File: src/rtl/axil_pkg.sv
// axil_pkg: AXI-Lite response codes, write-FSM states and register index width helper
package axil_pkg;
  localparam logic [1:0] AXI_RESP_OKAY   = 2'b00;
  localparam logic [1:0] AXI_RESP_SLVERR = 2'b10;
  typedef enum logic [1:0] {IDLE, ADDR_HELD, DATA_HELD, RESP} wr_state_t;
  function automatic int idx_w(input int n);
    return n > 1 ? $clog2(n) : 1;
  endfunction
endpackage

File: src/rtl/axil_addr_decode.sv
// axil_addr_decode: byte address to register index, flagging out-of-range or misaligned addresses
module axil_addr_decode import axil_pkg::*; #(
  parameter int ADDR_WIDTH = 6,
  parameter int DATA_WIDTH = 32,
  parameter int NUM_REGS   = 8,
  parameter int IDX_W      = idx_w(NUM_REGS)
) (
  input  logic [ADDR_WIDTH-1:0] addr,
  output logic [IDX_W-1:0]      idx,
  output logic                  err
);
  localparam int OFF = $clog2(DATA_WIDTH / 8);
  localparam int IW  = ADDR_WIDTH - OFF;
  localparam logic [IW:0] NR = NUM_REGS[IW:0];
  logic [IW-1:0] full;
  assign full = addr[ADDR_WIDTH-1:OFF];
  assign idx  = full[IDX_W-1:0];
  assign err  = ({1'b0, full} >= NR) || (|addr[OFF-1:0]);
endmodule

File: src/rtl/axil_write_ctrl.sv
// axil_write_ctrl: AXI4-Lite write-channel slave driving a one-cycle register write strobe.
// Define AXIL_WR_STRB_EN to forward wstrb; otherwise every write is full-word.
module axil_write_ctrl import axil_pkg::*; #(
  parameter int ADDR_WIDTH = 6,
  parameter int DATA_WIDTH = 32,
  parameter int NUM_REGS   = 8,
  parameter int IDX_W      = idx_w(NUM_REGS)
) (
  input  logic                    clk,
  input  logic                    rst,
  input  logic [ADDR_WIDTH-1:0]   awaddr,
  input  logic                    awvalid,
  output logic                    awready,
  input  logic [DATA_WIDTH-1:0]   wdata,
  input  logic [DATA_WIDTH/8-1:0] wstrb,
  input  logic                    wvalid,
  output logic                    wready,
  output logic [1:0]              bresp,
  output logic                    bvalid,
  input  logic                    bready,
  output logic                    wr_en,
  output logic [IDX_W-1:0]        wr_idx,
  output logic [DATA_WIDTH-1:0]   wr_data,
  output logic [DATA_WIDTH/8-1:0] wr_strb
);
  localparam int STRB_W = DATA_WIDTH / 8;
  wr_state_t state, state_n;
  logic [ADDR_WIDTH-1:0] addr_q, addr_sel;
  logic [DATA_WIDTH-1:0] data_q, data_sel;
  logic [STRB_W-1:0] strb_sel;
  logic [IDX_W-1:0] idx;
  logic aw_hs, w_hs, go, err;
  assign aw_hs    = awvalid & awready;
  assign w_hs     = wvalid & wready;
  assign bvalid   = state == RESP;
  assign addr_sel = state == ADDR_HELD ? addr_q : awaddr;
  assign data_sel = state == DATA_HELD ? data_q : wdata;
  assign go       = state != RESP && state_n == RESP;
`ifdef AXIL_WR_STRB_EN
  logic [STRB_W-1:0] strb_q;
  assign strb_sel = state == DATA_HELD ? strb_q : wstrb;
  always_ff @(posedge clk)
    if (w_hs) strb_q <= wstrb;
`else
  // strobes are ignored: every write covers the whole word
  assign strb_sel = wstrb | {STRB_W{1'b1}};
`endif
  axil_addr_decode #(
    .ADDR_WIDTH(ADDR_WIDTH), .DATA_WIDTH(DATA_WIDTH), .NUM_REGS(NUM_REGS), .IDX_W(IDX_W)
  ) u_dec (.addr(addr_sel), .idx(idx), .err(err));
  always_comb begin
    state_n = state;
    unique case (state)
      IDLE:      state_n = aw_hs && w_hs ? RESP : aw_hs ? ADDR_HELD : w_hs ? DATA_HELD : IDLE;
      ADDR_HELD: state_n = w_hs ? RESP : ADDR_HELD;
      DATA_HELD: state_n = aw_hs ? RESP : DATA_HELD;
      RESP:      state_n = bready ? IDLE : RESP;
      default:   state_n = IDLE;
    endcase
  end
  always_ff @(posedge clk) begin
    if (aw_hs) addr_q <= awaddr;
    if (w_hs) data_q <= wdata;
  end
  // readies are registered from the next state so they stay low through reset
  always_ff @(posedge clk) begin
    if (rst) begin
      state   <= IDLE;
      awready <= 1'b0;
      wready  <= 1'b0;
      bresp   <= AXI_RESP_OKAY;
      wr_en   <= 1'b0;
      wr_idx  <= '0;
      wr_data <= '0;
      wr_strb <= '0;
    end else begin
      state   <= state_n;
      awready <= state_n == IDLE || state_n == DATA_HELD;
      wready  <= state_n == IDLE || state_n == ADDR_HELD;
      wr_en   <= go && !err;
      if (go) bresp <= err ? AXI_RESP_SLVERR : AXI_RESP_OKAY;
      if (go && !err) begin
        wr_idx  <= idx;
        wr_data <= data_sel;
        wr_strb <= strb_sel;
      end
    end
  end
endmodule
File: config.mk
export PLATFORM = ihp-sg13g2
export DESIGN_NAME = axil_write_ctrl
export DESIGN_NICKNAME = d
export VERILOG_FILES = /design/src/rtl/axil_pkg.sv /design/src/rtl/axil_addr_decode.sv /design/src/rtl/axil_write_ctrl.sv
export SDC_FILE = /design/constraint.sdc
export NUM_CORES = 1
export LEC_CHECK = 0
export BUFFER_PORTS_ARGS = -buffer_cell sg13g2_buf_2
export CAP_MARGIN = 30
export CORE_MARGIN = 20
export CORE_UTILIZATION = 45
export CTS_CLUSTER_DIAMETER = 80
export DETAILED_ROUTE_END_ITERATION = 10
export GPL_TIMING_DRIVEN = 0
export PLACE_DENSITY = 0.78
export SYNTH_ARGS = -nofsm -noshare
export SYNTH_HDL_FRONTEND = slang
export SYNTH_HIERARCHICAL = 1
export SYNTH_SLANG_ARGS = --single-unit
File: constraint.sdc
create_clock -name clk -period 1.75 [get_ports clk]
set_clock_uncertainty 0.05 [all_clocks]
set_input_delay 0.2625 -clock clk [delete_from_list [all_inputs] [get_ports clk]]
set_output_delay 0.2625 -clock clk [all_outputs]
set_load 0.005 [all_outputs]
==> results of run 1 <==
-- worst paths after layout --
check,depth (start not counted),to,slack (ps),from
worst max-delay path,10,wr_data[29],130,state[1]
worst min-delay path,2,addr_q[3],80,awaddr[3]
worst max register to register,10,wr_data[29],130,state[1]
worst min register to register,2,bresp[1],260,bresp[1]
-- power by group --
group	internal (mW)	switching [mW]
combinational	0.233	0.160
sequential	2.73	0.0712
clock	0.689	0.458
-- cell type report --
class	count	area [sq um]	share of cell area, %
Buffer	26	247	2.78
Clock buffer	17	392	4.41
Inverter	1	5.44	0.0612
Multi-Input combinational cell	204	2710	30.4
Sequential cell	80	3920	44.1
Tie cell	81	588	6.61
Timing Repair Buffer	110	1030	11.6
-- flip-flops by register name, indices dropped and copies added (netlist names) --
register	cells
state	2
bresp	1
addr_q	6
wr_strb	1
wr_en	1
wr_idx	3
wr_data	32
wready	1
awready	1
data_q	32
-- layout by cell type, fill, tap and decap left out --
cell and n:
a21oi_1 4, a21oi_2 3, and2_1 2, buf_1 35, buf_2 88, buf_4 10
buf_8 20, dfrbpq_1 80, inv_1 1, mux2_1 76, nand2_1 6, nand2_2 3
nand2b_1 3, nor2_1 52, nor2_2 17, nor3_1 8, nor3_2 27, nor4_2 1
or3_1 1, or4_1 1, tiehi 80, tielo 1
-- per-stage QoR --
stage               hold WS [ps]  util, %  setup slack (ps)  power, mW  cells
finish                      76.1     59.6               132       4.34    519
CTS                         60.2     59.3              1.78       4.38    518
global route                46.2     59.6             0.225       4.50    519
detailed placement           252     56.1              -502       3.22    496
floorplan                    241        -               164       3.08    394
global placement             246     55.3              -186       3.19    479
-- worst reg2reg max path: cells and delay by family (launching register included) --
| family | cells | stage delay, ps |
|---|---|---|
| mux | 1 | 160 |
| simple gates | 5 | 650 |
| buf+inv | 4 | 440 |
| flops | 1 | 200 |
-- metal layers --
layer / wire, um / vias to the layer above / share of wire [%] / GRT usage (%)
Metal1: - / 1454 / - / -
Metal2: 7300 / 1124 / 55 / 17.9
Metal3: 5850 / 23 / 44 / 11.2
Metal4: 75 / 0 / 0.57 / 0
Metal5: 0 / - / 0 / 0
-- logic make-up after synthesis --
family	count (synthesis)	synth area share, %
simple gates	121	18.1
compound gates	7	1.16
flops	80	56.8
other cells	2	0.210
mux	76	20.0
buf+inv	29	3.86
-- timing repair --
action | in CTS | in global routing
pin swaps | 1 | 2
setup buffers | 6 | 2
setup endpoints to repair | 37 | 27
resized for setup | 6 | 8
cloned | 0 | 0
==> impl_metrics.yaml, run 1 <==
floorplan:
  row_count: 32
  tap_cells: 0
  ios: 92
  fp.coreArea_sq_um: 14900
  die_area_sq_um: 26900
  die_h_um: 164
  initial_core_util_pct: 46.3
  fp.dieW_um: 164
worst_setup_path:
  critical_path.startpoint_type: "register"
  arrival_ps: 1780
  crit_type: "reg -> reg"
  critical-path-top-delay-family: "simple AND/OR/NAND/NOR gates"
  crit_path_max_incr_delay_ps: 230
  crit_required_ps: 1910
  cp-end-kind: "register"
  crit_chain: "nand2b_1, buf_4, mux2_1, or3_1, or4_1, buf_4, buf_1, buf_4, nor2_1, nor3_2"
  cp_num_buf_inv: 4
  worstPathMaxFanout: 8
  crit_slowest_cell: "or4_1"
  crit_top_cell: "buf_4"
global_routing:
  grt_antenna_before_repair: 0
  grt_usage_pct: 7.09
  grt_pass1_wl_um: 20600
  overflow: 0
  grt_max_degree: 17
  grt_pass1_vias: 2997
synth:
  synthTopCellsByArea: "dfrbpq_1 (57%), mux2_1 (20%), nor3_2 (6.4%)"
  seq_area_frac_synth_pct: 56.8
  yosysMostFrequentCell: "dfrbpq_1"
  synth_ff_type: "dfrbpq_1"
  synth_top_area_share_pct: 56.8
  syn_inst: 315
  yosysTopAreaCell: "dfrbpq_1"
  syn_area_sq_um: 6910
  yosys_warnings: 4
  synthDistinctLibCells: 22
  synthTopCellsByCount: "dfrbpq_1 (80), mux2_1 (76), nor2_1 (52), nor3_2 (27), buf_1 (23)"
  synth_seq_cells: 80
  avgSynthCellArea_sq_um: 21.9
place:
  io_buffers: 85
  gp_congestion: 0.531
  hpwl_um: 10500
  placed_area_sq_um: 8370
sta:
  relSlewSlack_pct: 88.2
  finalHoldViolCount: 0
  setup_viol_count_final: 0
  clock.fmax_mhz: 618
  drv_slew: 0
  tightest_slew_ps: 296
  fin_crit_sh_pct: 92.5
  rsz0062_at_grt: "false"
  drv_fanout: 1
  setup_tns_ps: 0
  fin_crit_ps: 1620
detailed_routing:
  drt-pass1-iter-count: 6
  antenna_left: 0
  vias: 2601
  finalWirelength_um: 13200
  drc: 0
  drt-initial-drc-count: 113
  viasPerCell: 5.01
  avgRoutedWirePerCell_um: 25.5
clock_network:
  h-tree-depth: 4
  clock_path_buffers: 2
  clock_latency_ps: 330
  cts.sinks: 80
  clockRootBuffer: "buf_4"
  cts_tree: "built"
  hold_buffers: 0
  cts.clk_slew.worst_paths_ps: 30
  cts_buffers: 17
layout:
  nFillCells: 783
  n_antenna_cell: 0
  final_nets: 568
  drive_gt1_share_pct: 32.6
  syn2layout_area_growth_pct: 28.7
  final_area_sq_um: 8890
run_status:
  failed_checks: "max-fanout violations"
  status: "finished, violations left"
power_and_ir_drop:
  powerDensity_nw_per_um2: 489
  p_leak_nw: 433
  ir_drop_mv: 5.43
run:
  maxCapViolations: 0
worst_hold_path:
  holdCritPathClass: "in -> reg"
Note: power is estimated with default switching activity, not from simulation.
==> run 2, diff against run 1 <==
--- a/config.mk
+++ b/config.mk
@@ -7,7 +7,7 @@
 export LEC_CHECK = 0
 export BUFFER_PORTS_ARGS = -buffer_cell sg13g2_buf_2
 export CAP_MARGIN = 30
-export CORE_MARGIN = 20
+export CORE_MARGIN = 22
 export CORE_UTILIZATION = 45
 export CTS_CLUSTER_DIAMETER = 80
 export DETAILED_ROUTE_END_ITERATION = 10
==> run 2 against run 1 <==
Combinational power down 1%. Global-route usage down 0.50 points. Clock power about the same. Total power down 0.20%. Maximum frequency up 0.16%. Setup slack better by 2.6 ps. First-iteration DRC count down 27%. Sequential power about the same. Wire length up 0.74%. The flow still finishes with violations (max-fanout violations). Via count down 1.8%.
==> impl_metrics.yaml, run 2 (same netlist as run 1, synthesis figures left out) <==
run_status:
  status: "finished, violations left"
  failed_checks: "max-fanout violations"
layout:
  syn2layout_area_growth_pct: 27.8
  instances_no_fill: 517
  n_antenna_cell: 0
  drive_gt1_share_pct: 32.5
  layout_common_cells: "buf_2 (93), dfrbpq_1 (80), tiehi (80), mux2_1 (76), nor2_1 (52)"
  layout_commonest_cell: "buf_2"
  multiInputGateArea_sq_um: 2710
  final_nets: 566
  final_area_sq_um: 8830
  regArea_sq_um: 3920
  largestRegisters: "data_q: 32 flops, wr_data: 32 flops, addr_q: 6 flops"
  nFillCells: 788
  finalCoreUtilization_pct: 59.2
detailed_routing:
  avgRoutedWirePerCell_um: 25.8
  finalWirelength_um: 13300
  drt-pass1-iter-count: 4
  drc: 0
  vias: 2553
  viasPerCell: 4.94
  antenna_left: 0
  drt-initial-drc-count: 82
power_and_ir_drop:
  p_sw_mw: 0.683
  ir_drop_mv: 9.15
  power_frac_seq_pct: 64.7
  p_comb_share_pct: 8.9
  p_int_mw: 3.65
  powerDensity_nw_per_um2: 491
  sw_frac_of_total_pct: 15.7
  clkPwrFrac_pct: 26.4
  p_leak_nw: 434
global_routing:
  grt_antenna_before_repair: 0
  grt_pass1_vias: 2927
  grt_usage_pct: 6.59
  overflow: 0
  grt_pass1_wl_um: 20200
  grt_max_degree: 17
clock_network:
  cts_tree: "built"
  h-tree-depth: 4
  clock_latency_ps: 330
  clock_path_buffers: 2
  cts_buffers: 17
  cts.sinks: 80
  cts.clk_slew.worst_paths_ps: 30
  clockRootBuffer: "buf_4"
place:
  hpwl_um: 10700
  placed_area_sq_um: 8370
  io_buffers: 85
  gp_congestion: 0.546
  place_inst: 496
sta:
  fin_crit_ps: 1620
  tightest_slew_ps: 274
  fin_crit_sh_pct: 92.3
  drv_fanout: 1
  setup_viol_count_final: 0
  hold_ws_ps: 78.6
  relSlewSlack_pct: 89.1
  drv_slew: 0
  finalHoldViolCount: 0
  rsz0062_at_grt: "false"
  clock.fmax_mhz: 619
  setup_tns_ps: 0
worst_setup_path:
  cp_num_buf_inv: 3
  crit_chain: "nand2b_2, mux2_1, or3_1, nor4_2, buf_2, buf_8, buf_2, nor2_2, nor3_2"
  cp-end-kind: "register"
  critical_path.startpoint_type: "register"
  arrival_ps: 1770
  crit_path_max_incr_delay_ps: 210
  critical-path-top-delay-family: "simple AND/OR/NAND/NOR gates"
  worstPathMaxFanout: 8
  crit_slowest_cell: "dfrbpq_1"
  crit_top_cell: "buf_2"
  crit_type: "reg -> reg"
  crit_required_ps: 1900
floorplan:
  die_h_um: 168
  initial_core_util_pct: 46.3
  fp.dieW_um: 168
  fp.coreArea_sq_um: 14900
  ios: 92
  die_area_sq_um: 28200
  row_count: 32
  tap_cells: 0
run:
  maxCapViolations: 0
worst_hold_path:
  holdCritPathClass: "in -> reg"
run 2: metal layers:
| layer | wire [um] | vias to the layer above | GRT usage (%) | part of all wire (%) |
|---|---|---|---|---|
| Metal3 | 5910 | 6 | 10.4 | 44 |
| Metal4 | 81 | 0 | 0 | 0.61 |
| Metal1 | - | 1447 | - | - |
| Metal2 | 7320 | 1100 | 16.6 | 55 |
| Metal5 | 0 | - | 0 | 0 |
run 2: cell type report:
type,instances,area share (%)
sequential,80,44.4
multi-input combinational,204,30.7
timing repair buffer,108,10.9
tie,81,6.66
clock buffer,17,4.44
buffer,26,2.80
inverter,1,0.0617
run 2: repair_timing:
item / 4_1_cts / 5_1_grt
pin swaps: 1 / 1
gates resized for setup: 6 / 4
setup buffers: 5 / 1
hold endpoints to repair: 0 / 0
setup endpoints to repair: 37 / 27
hold buffers: 0 / 0
run 2: metrics by stage:
stage,power (mW),setup slack [ps]
5_1_grt,4.48,1.36
4_1_cts,4.36,14.1
3_3_place_gp,3.18,-174
6_report,4.34,135
2_1_floorplan,3.08,164
3_5_place_dp,3.21,-540
run 2: worst paths after layout:
check,start,end,slack (ps),cells after the start
worst max-delay path,state[1],wr_data[10],130,9
worst min register to register,wr_idx[1],wr_idx[1],260,2
worst min-delay path,wdata[3],data_q[3],80,2
worst max register to register,state[1],wr_data[10],130,9
run 2: power groups by stage:
stage                     registers [mW]  clock network (mW)  logic, mW
after floorplan                     2.81                   0      0.278
after global placement              2.82                   0      0.367
after detailed placement            2.83                   0      0.384
after CTS                           2.80                1.17      0.389
after global routing                2.82                1.24      0.424
final                               2.80                1.14      0.388
==> run 3, diff against run 2 <==
--- a/config.mk
+++ b/config.mk
@@ -5,6 +5,7 @@
 export SDC_FILE = /design/constraint.sdc
 export NUM_CORES = 1
 export LEC_CHECK = 0
+export ABC_AREA = 1
 export BUFFER_PORTS_ARGS = -buffer_cell sg13g2_buf_2
 export CAP_MARGIN = 30
 export CORE_MARGIN = 22
==> run 3 against run 2 <==
The run still ends with max-fanout violations unresolved. Clock power is essentially flat. Global-route usage grew 0.51 points. Sequential cell count is the same. Total power shrank 2.8%. Sequential share of layout area shrank 0.62 points. Cell area grew 1.5%. Die area grew 0.36%. Core utilization grew 0.63 points. Sequential power shrank 3%. Wire length grew 7.3%. Cell count grew 28%. Critical path type unchanged. Critical endpoint unchanged. Largest cell class unchanged.
==> impl_metrics.yaml, run 3 <==
detailed_routing:
  wl_metal4_um: 473
  finalWirelength_um: 14300
  drt-initial-drc-count: 141
  dr_wl_metal3_um: 6000
  drc: 0
  vias: 3344
  avgRoutedWirePerCell_um: 21.6
  antenna_left: 0
  viasPerCell: 5.07
  metal2_length_um: 7800
  drt-pass1-iter-count: 4
sta:
  fin_crit_ps: 1570
  setup_ws_ps: 177
  finalHoldViolCount: 0
  hold_ws_ps: 34.3
  relSlewSlack_pct: 92.1
  clock.fmax_mhz: 636
  fin_crit_sh_pct: 89.9
  tightest_slew_ps: 198
  drv_fanout: 1
  setup_viol_count_final: 0
  drv_slew: 0
  rsz0062_at_grt: "false"
synth:
  avgSynthCellArea_sq_um: 15.5
  synthTopCellsByCount: "dfrbpq_1 (80), nand2_1 (78), nand3_1 (72), inv_1 (45), a21oi_1 (42)"
  yosysMostFrequentCell: "dfrbpq_1"
  synth_top_area_share_pct: 56.5
  syn_inst: 447
  synth_seq_cells: 80
  synthTopCellsByArea: "dfrbpq_1 (56%), nand3_1 (9.4%), nand2_1 (8.2%)"
  synthDistinctLibCells: 19
  yosys_warnings: 4
  seq_area_frac_synth_pct: 56.5
  syn_area_sq_um: 6940
  yosysTopAreaCell: "dfrbpq_1"
  synth_ff_type: "dfrbpq_1"
floorplan:
  ios: 92
  initial_core_util_pct: 46.3
  die_h_um: 168
  die_area_sq_um: 28300
  fp.coreArea_sq_um: 15000
  row_count: 32
  fp.dieW_um: 168
  tap_cells: 0
layout:
  largestRegisters: "data_q: 32 flops, wr_data: 32 flops, addr_q: 6 flops"
  final_area_sq_um: 8960
  layout_common_cells: "buf_2 (96), tiehi (80), dfrbpq_1 (79), nand2_1 (78), nand3_1 (72)"
  finalCoreUtilization_pct: 59.8
  final_nets: 709
  syn2layout_area_growth_pct: 29.0
  drive_gt1_share_pct: 21.1
  layout_commonest_cell: "buf_2"
  n_antenna_cell: 0
power_and_ir_drop:
  p_sw_mw: 0.715
  sw_frac_of_total_pct: 17.0
  powerDensity_nw_per_um2: 470
  p_int_mw: 3.50
  report.power.total_mw: 4.21
  clkPwrFrac_pct: 27.0
  ir_drop_mv: 5.17
  p_leak_nw: 420
  power_frac_seq_pct: 64.3
  p_comb_share_pct: 8.7
global_routing:
  grt_pass1_wl_um: 22700
  grt_antenna_before_repair: 0
  grt_usage_pct: 7.10
  grt_pass1_vias: 3574
  overflow: 0
  grt_max_degree: 17
worst_setup_path:
  worstPathMaxFanout: 8
  crit_top_cell: "buf_4"
  cp-end-kind: "register"
  crit_required_ps: 1920
  crit_slowest_cell: "dfrbpq_1"
  arrival_ps: 1740
  critical_path.startpoint_type: "register"
  crit_chain: "inv_2, nand2_2, buf_4, nor2_1, a21oi_1, nor2_2, nand2_2, nor3_2, buf_8, buf_4, buf_8, buf_4, nand3_1, nand2_1"
  crit_type: "reg -> reg"
  crit_path_max_incr_delay_ps: 200
clock_network:
  clockRootBuffer: "buf_4"
  clock_latency_ps: 330
  clock_path_buffers: 2
  cts_tree: "built"
  h-tree-depth: 4
  hold_buffers: 0
  cts.sinks: 80
  cts.clk_slew.worst_paths_ps: 30
  cts_buffers: 17
place:
  placed_area_sq_um: 8530
  hpwl_um: 11800
  dp_slack_ps: -192
  io_buffers: 86
  gp_congestion: 0.531
run_status:
  failed_checks: "max-fanout violations"
  status: "finished, violations left"
run:
  maxCapViolations: 0
worst_hold_path:
  holdCritPathClass: "in -> reg"
## run 3: layout make-up
cell class / instances / area (sq um)
plain buffers: 37 / 381
clock buffers: 17 / 392
fillers: 840 / 6020
inverters: 47 / 259
multi-input cells: 280 / 2360
flip-flops and latches: 80 / 3920
tie cells: 81 / 588
repair buffers: 118 / 1060
## run 3: logic make-up (layout without fill, tap and decap cells)
group / count (synthesis) / count (layout) / share of synthesized area, %
AND/OR/NAND/NOR: 200 / 200 / 23.5
other: 2 / 81 / 0.209
AO/OA/AOI/OAI: 80 / 80 / 10.5
flip-flops: 80 / 80 / 56.5
buffers and inverters: 85 / 219 / 9.33
## run 3: power by group through the flow
stage	combinational (mW)	sequential, mW	clock, mW
detailed placement	0.364	2.73	0
global placement	0.332	2.73	0
finish	0.368	2.71	1.14
global route	0.423	2.71	1.23
floorplan	0.233	2.72	0
CTS	0.366	2.71	1.17
## run 3: what timing repair did
item,in CTS,in global routing
gates cloned,0,0
pin swaps,0,0
setup buffers,0,0
setup endpoints to repair,27,26
endpoints found under the hold margin,0,0
gates resized for setup,7,8
## run 3: path summary, 6_finish.rpt
kind | start | to | slack, ps | cells past startpoint
worst max-delay path | state[1] | wr_data[10] | 180 | 14
worst min-delay path | rst | wr_strb[0] | 30 | 2
worst max register to register | state[1] | wr_data[10] | 180 | 14
worst min register to register | data_q[28] | data_q[28] | 240 | 2
## run 3: worst max-delay path, delay by kind of cell (launching register included)
kind / cells / cell delay [ps]
buffers and inverters: 6 / 590
and+or+nand+nor: 7 / 560
DFF: 1 / 200
AOI/OAI and AO/OA: 1 / 60
## run 3: through the flow
step,setup TNS (ps),cells
3_3_place_gp,0,612
2_1_floorplan,0,526
6_report,0,660
3_5_place_dp,-4020,644
5_1_grt,0,660
4_1_cts,0,661
## run 3: per-layer routing
layer | up-vias | GRT usage [%] | share of wire [%]
Metal2 | 1429 | 17.9 | 55
Metal3 | 61 | 10.9 | 42
Metal1 | 1852 | - | -
Metal4 | 2 | 0.432 | 3.3
Metal5 | - | 0 | 0.056
